[config.mk]
export PLATFORM = ihp-sg13g2
export DESIGN_NAME = spi_wb_bridge_slave
export DESIGN_NICKNAME = d
export VERILOG_FILES = /design/src/rtl/spi_wb_bridge_slave.sv
export SDC_FILE = /design/constraint.sdc
export NUM_CORES = 1
export LEC_CHECK = 0
export ABC_AREA = 1
export BUFFER_PORTS_ARGS = -buffer_cell sg13g2_buf_2
export CAP_MARGIN = 0
export CELL_PAD_IN_SITES_DETAIL_PLACEMENT = 1
export CELL_PAD_IN_SITES_GLOBAL_PLACEMENT = 1
export CORE_UTILIZATION = 30
export DETAILED_ROUTE_END_ITERATION = 16
export GPL_TIMING_DRIVEN = 0
export PLACE_DENSITY_LB_ADDON = 0.05
export SYNTH_ARGS = -nofsm -noshare
export SYNTH_HDL_FRONTEND = slang
export SYNTH_SLANG_ARGS = --single-unit
[constraint.sdc]
create_clock -name clk -period 1.9 [get_ports clk]
set_clock_uncertainty 0.05 [all_clocks]
set_input_delay 0.095 -clock clk [delete_from_list [all_inputs] [get_ports clk]]
set_output_delay 0.095 -clock clk [all_outputs]
set_load 0.01 [all_outputs]
[src/rtl/spi_wb_bridge_slave.sv]
// spi_wb_bridge_slave: SPI mode-0 responder that turns host frames into single
// 32-bit Wishbone initiator cycles. All SPI pins are oversampled in clk.
//
// Frame: cmd byte (0x02 write, 0x03 read, other = ignore), address byte, then
//   write: 4 data bytes MSB first; read: 1 dummy byte, then 4 data bytes on MISO.
//
// Ports:
//   clk, rst_n          system clock, async active-low reset
//   spi_sck_i/mosi_i/csn_i  SPI inputs from the host (idle SCK low)
//   spi_miso_o/miso_oe  SPI data out and its enable (follows synchronized CS_n)
//   wb_addr/wdata/we/cyc  Wishbone initiator outputs (cyc doubles as stb)
//   wb_rdata/ack        Wishbone responses
//   stat_ovr            one-cycle pulse on read underrun or dropped write word
//
// Optional feature macro: SPI_WB_AUTOINC_EN (multi-word frames with address
// auto-increment and read prefetch). Undefined: one word per frame.
module spi_wb_bridge_slave #(
    parameter int unsigned AW = 4
) (
    input  logic          clk,
    input  logic          rst_n,
    input  logic          spi_sck_i,
    input  logic          spi_mosi_i,
    input  logic          spi_csn_i,
    output logic          spi_miso_o,
    output logic          spi_miso_oe,
    output logic [AW-1:0] wb_addr,
    output logic [31:0]   wb_wdata,
    input  logic [31:0]   wb_rdata,
    output logic          wb_we,
    output logic          wb_cyc,
    input  logic          wb_ack,
    output logic          stat_ovr
);

    localparam logic [7:0] CMD_WR = 8'h02;
    localparam logic [7:0] CMD_RD = 8'h03;

    typedef enum logic [2:0] {
        S_IDLE, S_CMD, S_ADDR, S_WDATA, S_DUMMY, S_RDATA, S_WBW, S_DISCARD
    } state_t;

    state_t          r_state;
    logic            r_sck_s1, r_sck_s2, r_sck_d;
    logic            r_mosi_s1, r_mosi_s2;
    logic            r_cs_s1, r_cs_s2, r_cs_d;   // active-high chip select
    logic [2:0]      r_bit_cnt;
    logic [6:0]      r_rx_sh;
    logic [1:0]      r_byte_cnt;
    logic [23:0]     r_wsh;
    logic            r_is_wr;
    logic [AW-1:0]   r_cur_addr;
    logic [AW-1:0]   r_wb_addr;
    logic [31:0]     r_wb_wdata;
    logic            r_wb_we;
    logic            r_wb_cyc;
    logic [31:0]     r_rdata;
    logic            r_rd_valid;
    logic            r_rd_stale;
    logic            r_load_pend;
    logic [31:0]     r_tx_sh;
    logic            r_miso;
    logic            r_stat_ovr;

    logic            w_sck_rise, w_sck_fall, w_cs_start, w_cs_end;
    logic            w_byte_done;
    logic [7:0]      w_byte;
    logic [AW-1:0]   w_next_addr;

    assign w_sck_rise  = r_sck_s2 & ~r_sck_d;
    assign w_sck_fall  = ~r_sck_s2 & r_sck_d;
    assign w_cs_start  = r_cs_s2 & ~r_cs_d;
    assign w_cs_end    = ~r_cs_s2 & r_cs_d;
    assign w_byte      = {r_rx_sh, r_mosi_s2};
    assign w_byte_done = w_sck_rise & r_cs_s2 & (r_bit_cnt == 3'd7);
    assign w_next_addr = r_cur_addr + AW'(1);

    assign spi_miso_o  = r_miso;
    assign spi_miso_oe = r_cs_s2;
    assign wb_addr     = r_wb_addr;
    assign wb_wdata    = r_wb_wdata;
    assign wb_we       = r_wb_we;
    assign wb_cyc      = r_wb_cyc;
    assign stat_ovr    = r_stat_ovr;

    // Two-flop synchronizers plus one history stage for edge detection
    always_ff @(posedge clk or negedge rst_n) begin
        if (!rst_n) begin
            r_sck_s1  <= 1'b0; r_sck_s2  <= 1'b0; r_sck_d <= 1'b0;
            r_mosi_s1 <= 1'b0; r_mosi_s2 <= 1'b0;
            r_cs_s1   <= 1'b0; r_cs_s2   <= 1'b0; r_cs_d  <= 1'b0;
        end else begin
            r_sck_s1  <= spi_sck_i;  r_sck_s2  <= r_sck_s1;  r_sck_d <= r_sck_s2;
            r_mosi_s1 <= spi_mosi_i; r_mosi_s2 <= r_mosi_s1;
            r_cs_s1   <= ~spi_csn_i; r_cs_s2   <= r_cs_s1;   r_cs_d  <= r_cs_s2;
        end
    end

    // Bit counter and receive shifter, held clear while deselected
    always_ff @(posedge clk or negedge rst_n) begin
        if (!rst_n) begin
            r_bit_cnt <= 3'd0;
            r_rx_sh   <= 7'd0;
        end else if (!r_cs_s2) begin
            r_bit_cnt <= 3'd0;
        end else if (w_sck_rise) begin
            r_bit_cnt <= r_bit_cnt + 3'd1;
            r_rx_sh   <= w_byte[6:0];
        end
    end

    // Frame FSM, Wishbone initiator and MISO shifter
    always_ff @(posedge clk or negedge rst_n) begin
        if (!rst_n) begin
            r_state     <= S_IDLE;
            r_byte_cnt  <= 2'd0;
            r_wsh       <= 24'd0;
            r_is_wr     <= 1'b0;
            r_cur_addr  <= '0;
            r_wb_addr   <= '0;
            r_wb_wdata  <= 32'd0;
            r_wb_we     <= 1'b0;
            r_wb_cyc    <= 1'b0;
            r_rdata     <= 32'd0;
            r_rd_valid  <= 1'b0;
            r_rd_stale  <= 1'b0;
            r_load_pend <= 1'b0;
            r_tx_sh     <= 32'd0;
            r_miso      <= 1'b0;
            r_stat_ovr  <= 1'b0;
        end else begin
            r_stat_ovr <= 1'b0;

            // Cycle completes in the clk where ack is seen; stale reads are dropped
            if (r_wb_cyc && wb_ack) begin
                r_wb_cyc <= 1'b0;
                if (!r_wb_we) begin
                    if (r_rd_stale) begin
                        r_rd_stale <= 1'b0;
                    end else begin
                        r_rdata    <= wb_rdata;
                        r_rd_valid <= 1'b1;
                    end
                end
            end

            if (w_cs_end) begin
                // A pending cycle must finish before new frames are accepted
                r_miso  <= 1'b0;
                r_state <= r_wb_cyc ? S_DISCARD : S_IDLE;
            end else begin
                case (r_state)
                    S_IDLE: begin
                        if (w_cs_start) begin
                            r_state    <= S_CMD;
                            r_byte_cnt <= 2'd0;
                            r_rd_valid <= 1'b0;
                            r_miso     <= 1'b0;
                        end
                    end
                    S_CMD: begin
                        if (w_byte_done) begin
                            r_is_wr <= (w_byte == CMD_WR);
                            r_state <= (w_byte == CMD_WR || w_byte == CMD_RD) ? S_ADDR : S_DISCARD;
                        end
                    end
                    S_ADDR: begin
                        if (w_byte_done) begin
                            r_cur_addr <= w_byte[AW-1:0];
                            r_byte_cnt <= 2'd0;
                            if (r_is_wr) begin
                                r_state <= S_WDATA;
                            end else begin
                                r_state     <= S_DUMMY;
                                r_wb_addr   <= w_byte[AW-1:0];
                                r_wb_we     <= 1'b0;
                                r_wb_cyc    <= 1'b1;
                                r_load_pend <= 1'b1;
                            end
                        end
                    end
                    S_WDATA: begin
                        if (w_byte_done) begin
                            r_wsh      <= {r_wsh[15:0], w_byte};
                            r_byte_cnt <= r_byte_cnt + 2'd1;
                            if (r_byte_cnt == 2'd3) begin
`ifdef SPI_WB_AUTOINC_EN
                                if (r_wb_cyc) begin
                                    r_stat_ovr <= 1'b1;
                                end else begin
                                    r_wb_addr  <= r_cur_addr;
                                    r_wb_wdata <= {r_wsh, w_byte};
                                    r_wb_we    <= 1'b1;
                                    r_wb_cyc   <= 1'b1;
                                    r_cur_addr <= w_next_addr;
                                end
`else
                                r_wb_addr  <= r_cur_addr;
                                r_wb_wdata <= {r_wsh, w_byte};
                                r_wb_we    <= 1'b1;
                                r_wb_cyc   <= 1'b1;
                                r_state    <= S_WBW;
`endif
                            end
                        end
                    end
                    S_DUMMY: begin
                        if (w_byte_done) begin
                            r_state    <= S_RDATA;
                            r_byte_cnt <= 2'd0;
                        end
                    end
                    S_RDATA: begin
                        if (w_sck_fall) begin
                            if (r_load_pend) begin
                                // First falling edge of a word: load data or signal underrun
                                r_load_pend <= 1'b0;
                                r_rd_valid  <= 1'b0;
                                if (r_rd_valid) begin
                                    r_miso  <= r_rdata[31];
                                    r_tx_sh <= {r_rdata[30:0], 1'b0};
                                end else begin
                                    r_miso     <= 1'b1;
                                    r_tx_sh    <= '1;
                                    r_stat_ovr <= 1'b1;
                                end
`ifdef SPI_WB_AUTOINC_EN
                                if (!r_wb_cyc) begin
                                    r_wb_addr  <= w_next_addr;
                                    r_wb_we    <= 1'b0;
                                    r_wb_cyc   <= 1'b1;
                                    r_cur_addr <= w_next_addr;
                                end else if (!r_rd_valid) begin
                                    r_rd_stale <= ~wb_ack;
                                end
`endif
                            end else begin
                                r_miso  <= r_tx_sh[31];
                                r_tx_sh <= {r_tx_sh[30:0], 1'b0};
                            end
                        end
                        if (w_byte_done) begin
                            r_byte_cnt <= r_byte_cnt + 2'd1;
                            if (r_byte_cnt == 2'd3) begin
`ifdef SPI_WB_AUTOINC_EN
                                r_load_pend <= 1'b1;
`else
                                r_state <= S_DISCARD;
`endif
                            end
                        end
                    end
                    S_WBW: begin
                        if (r_wb_cyc && wb_ack) begin
                            r_state <= S_DISCARD;
                        end
                    end
                    S_DISCARD: begin
                        if (w_sck_fall) begin
                            r_miso <= 1'b0;
                        end
                        if (!r_cs_s2 && !r_wb_cyc) begin
                            r_state <= S_IDLE;
                        end
                    end
                    default: r_state <= S_IDLE;
                endcase
            end
        end
    end

endmodule

==> summary.txt, run 1 <==
Synth
  – Post-Syn Area: approximately 13000 sq um
  – Post-synthesis compound-gate area fraction: between 10% and 20%
  – Synth warnings: 1
  – XOR/XNOR Fraction of Synth Area: less than 1%
  – Most used DFF post-synth: dfrbpq_1
  – Synth unique cells: 26
  – Syn Inst Count: between 700 and 800
  – Sequential share of the synthesized area: slightly above 60%
  – Average cell area after synthesis: ~17 sq um
  – Top-count cell post-synth: dfrbpq_1
  – Largest family of logic cells by synthesized area: simple AND/OR/NAND/NOR gates
  – Syn nets: about 760
  – Top area cells in the synthesized netlist: dfrbpq_1, nand2_1, o21ai_1
  – Simple-Gate Fraction of Synth Area: roughly 14%
  – Synth top cells by count: dfrbpq_1, nand2_1, inv_1, o21ai_1, nor2_1
  – #FFs+latches synth: about 160
  – Top cell type's share of synthesized area: approximately three fifths
  – Mux share of post-synthesis cell area: about 1.2%
  – Cell accounting for the most synthesized area: dfrbpq_1

STA
  – RSZ-0062 raised after global routing: no
  – Max-fanout violation count: 1
  – Max Transition Viols Final: 0
  – Fmax: 588 MHz
  – Hold Violations, Final: 0
  – Final min period: ~1.7 ns
  – Max_slew headroom: around nine tenths
  – Setup Viol. Count Final: 0
  – Final worst-path cycle share: 89.5%
  – Final hold slack: about 0.12 ns
  – Final WS setup: roughly 0.2 ns
  – Slew @ Worst Pin: roughly 0.26 ns
  – Final TNS setup: 0 ns

Global route
  – Initial antenna violation count: 0
  – Vias in the first global route: just over 6k
  – Largest net degree at the start of global routing: 17
  – Total grt overflow: 0
  – GRT Total Usage: ~6.6%
  – First-pass GRT wire length: 43000 microns

Finish
  – Finished Cell Area: 15900 sq um
  – Core Util, Final: between 30% and 40%
  – Nets: just under 1k
  – Share of layout cells above drive strength 1: 17.9%
  – # diodes: 0
  – Area Overhead vs Synth: 26.4%
  – Fin cells: 957

Die
  – Die ar.: approximately 57000 sq um
  – Core Region: just over 40000 sq um
  – Die Ht: around 240 microns
  – TAP cells: 0
  – Io pins: 79
  – Starting Density: a little under a third
  – Chip Width: between 200 and 250 microns
  – Std cell rows: 53

Place
  – RePlAce Congestion: about 0.47
  – DP Worst Slack: -0.0525 ns
  – DPL Wire Length: roughly 21000 microns
  – Post-placement cell count: roughly 870
  – Post-placement cell area: 13800 sq um
  – IO Port Bufs: 78

Clocking
  – Clock slew at reported path FFs: 0.03 ns
  – CTS root buf: buf_8
  – Worst-skew pair later-pin latency: 0.36 ns
  – CTS tree: built
  – CTS Buf Count: 49
  – Clk sinks: between 150 and 200
  – Clk buf depth: 3
  – H-Tree Depth: 5

Worst setup path
  – Crit path largest cell delay: 0.19 ns
  – Worst-path maximum fanout: 8
  – Crit path buf inv count: 7
  – Cell Chain, Critical Path: buf_8 -> buf_2 -> nand2_1 -> inv_1 -> nand3b_1 -> nor3_2 -> buf_8 -> buf_2 -> buf_8 -> buf_1 -> o21ai_1
  – Critical Path RT: approximately 2.1 ns
  – Cell mode on critical path: buf_8
  – Slowest-stage cell, CP: dfrbpq_1
  – Startpoint types: flip-flop
  – Crit end category: flip-flop
  – Arr. time, crit path: between 1.5 and 2 ns
  – Largest delay share family, worst path: buffers and inverters
  – Critical path class: flip-flop to flip-flop

Detailed routing
  – Pre-antenna DRT Iters: 4
  – WL Metal3: ~12000 microns
  – DRC viols: 0
  – WL Metal2: 15900 microns
  – DRT Wirelength: 27700 microns
  – Metal4 wire len: 183 microns
  – DR WL/cell: between 20 and 30 microns
  – Vias per inst: about 5.7
  – DRT antenna net count: 0
  – Routed vias: about 5.4k
  – Drt first-iter violations: about 220

Outcome
  – Status: finished with violations
  – Violated checks: max-fanout violations

Power and ir drop
  – Total power: 10.2 mW
  – Peak supply drop: between 5 and 6 mV
  – Leakage: roughly 1600 nW
  – P per Cell Area: roughly 640 nW/um^2

Flow run
  – Number of max-cap violations: 0

Worst hold path
  – Worst hold path class: primary input to async pin
## flip-flops by register name, indices dropped and copies added (netlist names), 2 cells and up
signal      cells
r_rdata        32
r_tx_sh        32
wb_wdata       32
r_wsh          24
r_rx_sh         7
r_cur_addr      4
wb_addr         4
r_bit_cnt       3
r_state         3
r_byte_cnt      2
## layout by cell type, fill, tap and decap left out, drive strengths merged
cell and instances:
nand3 17, dfrbpq 158, nand2 133, nor2 62, nor3 2, inv 115, nand3b 2, o21ai 96
a22oi 33, xnor2 1, nor2b 4, nor4 1, buf 235, mux2 8, nand2b 2, dlygate4sd3 36
nand4 1, a21oi 51
## worst register-to-register path: cells and delay by family, from the launching register on
family | cells | stage delay, ns
AO/OA/AOI/OAI | 1 | 0.10
buffers and inverters | 7 | 0.83
flip-flops | 1 | 0.19
AND/OR/NAND/NOR | 3 | 0.40
## routing by layer
metal,track usage (%),vias to the layer above,part of all wire (%)
Metal2,16.8,2487,57
Metal4,0,0,0.66
Metal3,10.1,25,42
Metal5,0,-,0
Metal1,-,2924,-
## logic make-up after synthesis
group,count (synthesis)
and+or+nand+nor,224
AOI/OAI and AO/OA,180
DFF,158
buffers and inverters,153
muxes,8
xor gates and xnor gates,1
## layout make-up
cell class	instances	area, sq um
clock inverter	2	10.9
sequential	158	7740
inverter	113	630
clock buffer	49	1500
fill	2796	25100
timing repair buffer	182	1800
buffer	40	613
multi-input combinational	413	3590
## power breakdown
group | switching [mW] | internal (mW)
Sequential | 0.103 | 5.14
Combinational | 0.759 | 0.559
Clock | 1.11 | 2.50
Total | 1.97 | 8.19
## path summary, 6_finish.rpt
check,from,end,slack (ns),cells after the start
min reg2reg,r_cs_s1,spi_miso_oe,0.14,0
min in group clk,r_cs_s1,spi_miso_oe,0.14,0
max reg2reg,r_state[0],r_tx_sh[26],0.20,11
max,r_state[0],r_tx_sh[26],0.20,11
max in group asynchronous,rst_n,r_wsh[14],1.11,4
min,rst_n,wb_wdata[15],0.12,2
## timing repair
action	CTS	global route
setup endpoints to repair	10	22
resized for setup	2	4
pin swaps	0	1
setup buffers	0	1
endpoints found under the hold margin	36	0
hold buffers	36	0
No activity file was read; power rests on OpenSTA's default activity.
==> inputs of run 2 (changes only) <==
==> constraint.sdc (replaced) <==
create_clock -name clk -period 1.9 [get_ports clk]
set_clock_uncertainty 0.05 [all_clocks]
set_input_delay 0.38 -clock clk [delete_from_list [all_inputs] [get_ports clk]]
set_output_delay 0.38 -clock clk [all_outputs]
set_load 0.01 [all_outputs]
==> run 2 against run 1 <==
Against the previous run: clock-buffer cell count is the same; largest cell class unchanged; utilization shrank 1.4 points; sequential share of layout area grew 1.9 points; first-iteration DRC count grew 1.3%; via count shrank 1.9%; register-to-register slack is essentially flat; non-clock buffer count shrank 36; the run still ends with max-fanout violations unresolved; cell area shrank 3.7%; die area is the same.
==> summary.txt, run 2 (same netlist as run 1, synthesis figures left out) <==
Outcome
  – Status: finished with violations
  – Violated checks: max-fanout violations

Place
  – RePlAce Congestion: 0.473 (unchanged)
  – IO Port Bufs: 78 (unchanged)
  – DPL Wire Length: 21300 microns (unchanged)
  – Post-placement cell count: 869 (unchanged)

Global route
  – Initial antenna violation count: 0 (unchanged)
  – Largest net degree at the start of global routing: 17 (unchanged)
  – Total grt overflow: 0 (unchanged)
  – First-pass GRT wire length: 42400 microns (-1.3%)
  – Vias in the first global route: 6101 (-2.1%)
  – GRT Total Usage: 6.49% (-0.062 points)

Worst setup path
  – Critical path class: flip-flop to flip-flop
  – Critical Path RT: 2.09 ns (about the same)
  – Critical path origin: r_state[0]
  – Cell Chain, Critical Path: buf_8 -> buf_2 -> nand2_1 -> inv_1 -> nand3b_1 -> nor3_2 -> buf_8 -> buf_2 -> buf_8 -> buf_1 -> o21ai_1
  – Arr. time, crit path: 1.89 ns (about the same)
  – Crit path largest cell delay: 0.19 ns (about the same)
  – Cell mode on critical path: buf_8
  – Startpoint types: flip-flop
  – Worst-path maximum fanout: 8 (unchanged)
  – Slowest-stage cell, CP: dfrbpq_1
  – Worst-case reg-to-reg path depth: 11 (unchanged)
  – Worst reg2reg path startpoint: r_state[0]
  – Crit end category: flip-flop

Worst hold path
  – Hold path start: spi_mosi_i
  – Worst hold path class: primary input to flip-flop
  – Hold depth: 1

Detailed routing
  – Vias per inst: 5.79 (+1.9%)
  – Metal4 wire len: 166 microns (-9.3%)
  – DRT antenna net count: 0 (unchanged)
  – Drt first-iter violations: 226 (+1.3%)
  – WL Metal2: 15600 microns (-1.9%)
  – Routed vias: 5331 (-1.9%)
  – DR WL/cell: 29.7 microns (+2.7%)
  – DRT Wirelength: 27400 microns (-1.2%)
  – Pre-antenna DRT Iters: 4 (unchanged)
  – WL Metal3: 11700 microns (about the same)
  – DRC viols: 0 (unchanged)

STA
  – Max_slew headroom: 89.7% (unchanged)
  – Max Transition Viols Final: 0 (unchanged)
  – Final min period: 1.70 ns (+0.000951 ns)
  – Fmax: 588 MHz (about the same)
  – Setup Viol. Count Final: 0 (unchanged)
  – Slew @ Worst Pin: 0.258 ns (unchanged)
  – RSZ-0062 raised after global routing: no
  – Hold Violations, Final: 0 (unchanged)
  – Final worst-path cycle share: 89.5% (about the same)
  – Max-fanout violation count: 1 (unchanged)

Clocking
  – Worst-skew pair later-pin latency: 0.37 ns (about the same)
  – H-Tree Depth: 5 (unchanged)
  – Post-cts hold buffer count: 0 (-100%)
  – CTS Buf Count: 49 (unchanged)
  – CTS root buf: buf_8
  – Clk sinks: 158 (unchanged)
  – Clk buf depth: 3 (unchanged)
  – Clock slew at reported path FFs: 0.03 ns (about the same)
  – CTS tree: built

Power and ir drop
  – Peak supply drop: 5.88 mV (about the same)
  – Total power: 10.1 mW (-0.45%)
  – P per Cell Area: 661 nW/um^2 (+3.4%)
  – Leakage: 1630 nW (+1.5%)

Die
  – Die Ht: 240 microns (unchanged)
  – TAP cells: 0 (unchanged)
  – Std cell rows: 53 (unchanged)
  – Die ar.: 57500 sq um (unchanged)
  – Starting Density: 30.7% (unchanged)
  – Core Region: 41000 sq um (unchanged)
  – Io pins: 79 (unchanged)
  – Chip Width: 240 microns (unchanged)

Finish
  – Nets: 959 (-3.6%)
  – Commonest cells after routing, fill and taps aside: dfrbpq_1, nand2_1, inv_1
  – Commonest non-fill, non-tap cell in the layout: dfrbpq_1
  – Area Overhead vs Synth: 21.7%
  – Share of layout cells above drive strength 1: 18.6% (+0.70 points)
  – Fin cells: 921 (-3.8%)
  – # diodes: 0 (unchanged)

Flow run
  – Number of max-cap violations: 0 (unchanged)
==> run 2: per-layer routing <==
metal	track usage (%)	share of wire (%)
Metal2	16.5	57
Metal5	0	0
Metal4	0	0.61
Metal3	10.1	43
==> run 2: area by class of cell <==
cell class	count	area [sq um]
clock inverters	2	10.9
plain buffers	40	613
multi-input cells	413	3590
clock buffers	49	1500
repair buffers	146	1210
flip-flops and latches	158	7740
inverters	113	630
fillers	2841	25700
==> run 2: what timing repair did <==
item | in CTS | in global routing
gates resized for setup | 2 | 4
endpoints found under the setup margin | 10 | 22
setup buffers | 0 | 1
pin swaps | 0 | 1
==> run 2: per-stage QoR <==
stage	TNS (ns)	worst slack (ns)	util, %	instance area, sq um	hold slack [ns]
6_report	0	0.199	37.4	15300	0.0538
5_1_grt	0	0.0344	37.4	15300	0.0165
4_1_cts	0	0.0756	37.3	15300	0.0260
3_5_place_dp	-0.157	-0.0525	33.6	13800	0.135
3_3_place_gp	-118.91	-0.831	32.4	13300	0.135
2_1_floorplan	0	0.767	-	12600	0.134
==> run 2: power by group <==
group	internal [mW]	switching (mW)
sequential	5.14	0.103
combinational	0.519	0.752
clock	2.50	1.11
==> run 2: critical path, delay by kind of cell, from the launching register on <==
family,cells,cell delay (ns)
AOI/OAI and AO/OA,1,0.10
and+or+nand+nor,3,0.40
DFF,1,0.19
buffers and inverters,7,0.82
==> run 2: final timing paths <==
check | slack [ns] | end
hold reg to reg | 0.14 | spi_miso_oe
setup reg to reg | 0.20 | r_tx_sh[26]
hold / removal | 0.05 | r_mosi_s1
max in group asynchronous | 0.83 | r_wsh[14]
min in group asynchronous | 0.39 | wb_wdata[15]
setup / recovery | 0.20 | r_tx_sh[26]
==> inputs of run 3 (changes only) <==
--- a/config.mk
+++ b/config.mk
@@ -10,9 +10,10 @@
 export CAP_MARGIN = 0
 export CELL_PAD_IN_SITES_DETAIL_PLACEMENT = 1
 export CELL_PAD_IN_SITES_GLOBAL_PLACEMENT = 1
-export CORE_UTILIZATION = 30
+export CORE_UTILIZATION = 25
 export DETAILED_ROUTE_END_ITERATION = 16
 export GPL_TIMING_DRIVEN = 0
+export HOLD_SLACK_MARGIN = 0.15
 export PLACE_DENSITY_LB_ADDON = 0.05
 export SYNTH_ARGS = -nofsm -noshare
 export SYNTH_HDL_FRONTEND = slang
==> run 3 against run 2 <==
Against the previous run: the run still ends with max-fanout violations unresolved; utilization shrank 4.9 points; sequential power is essentially flat; global-route usage down 0.71 points; critical path depth grew 1; setup slack got worse by 0.040 ns; critical path type unchanged; critical endpoint is now wb_wdata[21]; largest power group unchanged; highest routed layer unchanged.
==> summary.txt, run 3 (same netlist as run 1, synthesis figures left out) <==
Power and ir drop
  – P per Cell Area: 642 nW/um^2 (-2.8%)
  – Peak supply drop: 13.1 mV (+120%)
  – Leakage: 2110 nW (+29%)
  – Total power: 10.2 mW (+0.95%)

Die
  – Io pins: 79 (unchanged)
  – Std cell rows: 58 (+9.4%)
  – Die ar.: 67200 sq um (+17%)
  – TAP cells: 0 (unchanged)
  – Die Ht: 259 microns (+8.2%)
  – Core Region: 49000 sq um (+20%)
  – Starting Density: 25.6% (-5.1 points)
  – Chip Width: 259 microns (+8.2%)

Global route
  – Total grt overflow: 0 (unchanged)
  – GRT Total Usage: 5.78% (-0.71 points)
  – Vias in the first global route: 6312 (+3.5%)
  – Initial antenna violation count: 0 (unchanged)
  – Largest net degree at the start of global routing: 17 (unchanged)
  – GR Util Metal2: 14.2% (-2.3 points)
  – Metal4 usage: 0% (unchanged)
  – First-pass GRT wire length: 44700 microns (+5.4%)
  – Gr busiest metal: Metal2
  – GR Util Metal3: 9.40% (-0.70 points)

Clocking
  – CTS tree: built
  – Clock slew at reported path FFs: 0.03 ns (about the same)
  – H-Tree Depth: 5 (unchanged)
  – CTS root buf: buf_8
  – Clk sinks: 158 (unchanged)
  – CTS Buf Count: 49 (unchanged)
  – Worst-skew pair later-pin latency: 0.37 ns (about the same)
  – Clk buf depth: 3 (unchanged)

Worst setup path
  – Arr. time, crit path: 1.92 ns (+0.03 ns)
  – Flop-to-flop setup slack: 0.16 ns (-0.04 ns)
  – Crit end category: flip-flop
  – Critical R2R Capture: wb_wdata[21]
  – Worst reg2reg path startpoint: r_state[1]
  – Startpoint types: flip-flop
  – Worst-case reg-to-reg path depth: 12 (+1)
  – Critical path class: flip-flop to flip-flop
  – Critical Path RT: 2.08 ns (about the same)
  – Worst-path maximum fanout: 8 (unchanged)

STA
  – Max-fanout violation count: 1 (unchanged)
  – Setup Viol. Count Final: 0 (unchanged)
  – Final min period: 1.74 ns (+0.0395 ns)
  – Fmax: 575 MHz (-2.3%)
  – RSZ-0062 raised after global routing: no
  – Max_slew headroom: 88.6% (-1.1 points)
  – Hold Violations, Final: 0 (unchanged)
  – Slew @ Worst Pin: 0.286 ns (+0.0281 ns)
  – Max Transition Viols Final: 0 (unchanged)
  – Final worst-path cycle share: 91.6% (+2.1 points)

Outcome
  – Status: finished with violations
  – Violated checks: max-fanout violations

Place
  – DPL Wire Length: 22100 microns (+3.7%)
  – Post-placement cell count: 868 (-0.12%)
  – IO Port Bufs: 78 (unchanged)
  – Post-placement cell area: 13800 sq um (about the same)
  – RePlAce Congestion: 0.480 (+1.5%)

Flow run
  – Number of max-cap violations: 0 (unchanged)

Finish
  – Area Overhead vs Synth: 26.4%
  – Filler Cell Count: 3432 (+21%)
  – Nets: 995 (+3.8%)
  – Share of layout cells above drive strength 1: 17.9% (-0.70 points)
  – # diodes: 0 (unchanged)
  – Area of the multi-input gates: 3590 sq um (unchanged)
  – Fin cells: 957 (+3.9%)
  – Commonest non-fill, non-tap cell in the layout: dfrbpq_1
  – Commonest cells after routing, fill and taps aside: dfrbpq_1, nand2_1, inv_1
  – Reg area: 7740 sq um (unchanged)
  – Finished Cell Area: 15900 sq um (+3.9%)

Detailed routing
  – DRT Wirelength: 28900 microns (+5.3%)
  – Drt first-iter violations: 177 (-22%)
  – DRT antenna net count: 0 (unchanged)
  – DRC viols: 0 (unchanged)
  – DR WL/cell: 30.2 microns (+1.4%)
  – Pre-antenna DRT Iters: 4 (unchanged)
  – Vias per inst: 5.77 (-0.33%)
  – Routed vias: 5521 (+3.6%)

Worst hold path
  – Worst hold path class: flip-flop to flip-flop
  – Hold path start: spi_miso_oe
  – Hold path endpoint: r_cs_d
  – Hold depth: 0 (-1)
run 3: layout make-up:
cell class | instances | area share [%]
Buffer | 40 | 3.86
Clock buffer | 49 | 9.46
Clock inverter | 2 | 0.0685
Inverter | 113 | 3.96
Multi-Input combinational cell | 413 | 22.6
Sequential cell | 158 | 48.7
Timing Repair Buffer | 182 | 11.4
run 3: per-layer routing:
layer	vias to the layer above	share of wire (%)	routed length, microns
Metal1	2927	-	-
Metal2	2567	55	15900
Metal3	27	45	12900
Metal4	0	0.36	105
Metal5	-	0	0
run 3: through the flow:
step / setup WS, ns / utilization (%) / hold slack (ns) / TNS [ns]
6_report: 0.160 / 32.4 / 0.183 / 0
2_1_floorplan: 0.767 / - / 0.134 / 0
5_1_grt: 0.0485 / 32.4 / 0.191 / 0
3_5_place_dp: -0.0698 / 28.1 / 0.136 / -0.620
3_3_place_gp: -0.874 / 27.1 / 0.134 / -122.34
4_1_cts: 0.0193 / 32.4 / 0.182 / 0
run 3: power by group:
group	total, mW	switching (mW)	internal, mW
combinational	1.32	0.761	0.560
clock	3.65	1.15	2.50
sequential	5.24	0.104	5.13
total	10.2	2.02	8.19
run 3: worst max-delay path: stages, from the launching register on:
cell	delay (ns)
dfrbpq_1	0.19
buf_8	0.07
buf_1	0.17
nand3_1	0.12
buf_2	0.12
inv_4	0.03
nand3_1	0.08
buf_4	0.11
buf_16	0.09
buf_2	0.15
buf_16	0.11
buf_1	0.19
o21ai_1	0.13
run 3: how the worst max path moves through the flow:
stage	start	endpoint	cells after the start
floorplan	spi_miso_oe	wb_wdata[6]	9
global placement	rst_n	r_rdata[7]	1
detailed placement	r_state[0]	r_tx_sh[20]	12
CTS	r_state[0]	wb_wdata[21]	12
global route	spi_miso_oe	wb_wdata[21]	11
finish	r_state[1]	wb_wdata[21]	12
run 3: timing repair:
| action | in CTS | in global routing |
|---|---|---|
| pin swaps | 0 | 1 |
| setup buffers | 0 | 1 |
| hold buffers | 37 | 0 |
| cloned | 0 | 0 |
| setup endpoints to repair | 17 | 23 |
| resized for setup | 1 | 5 |
| hold endpoints to repair | 37 | 0 |
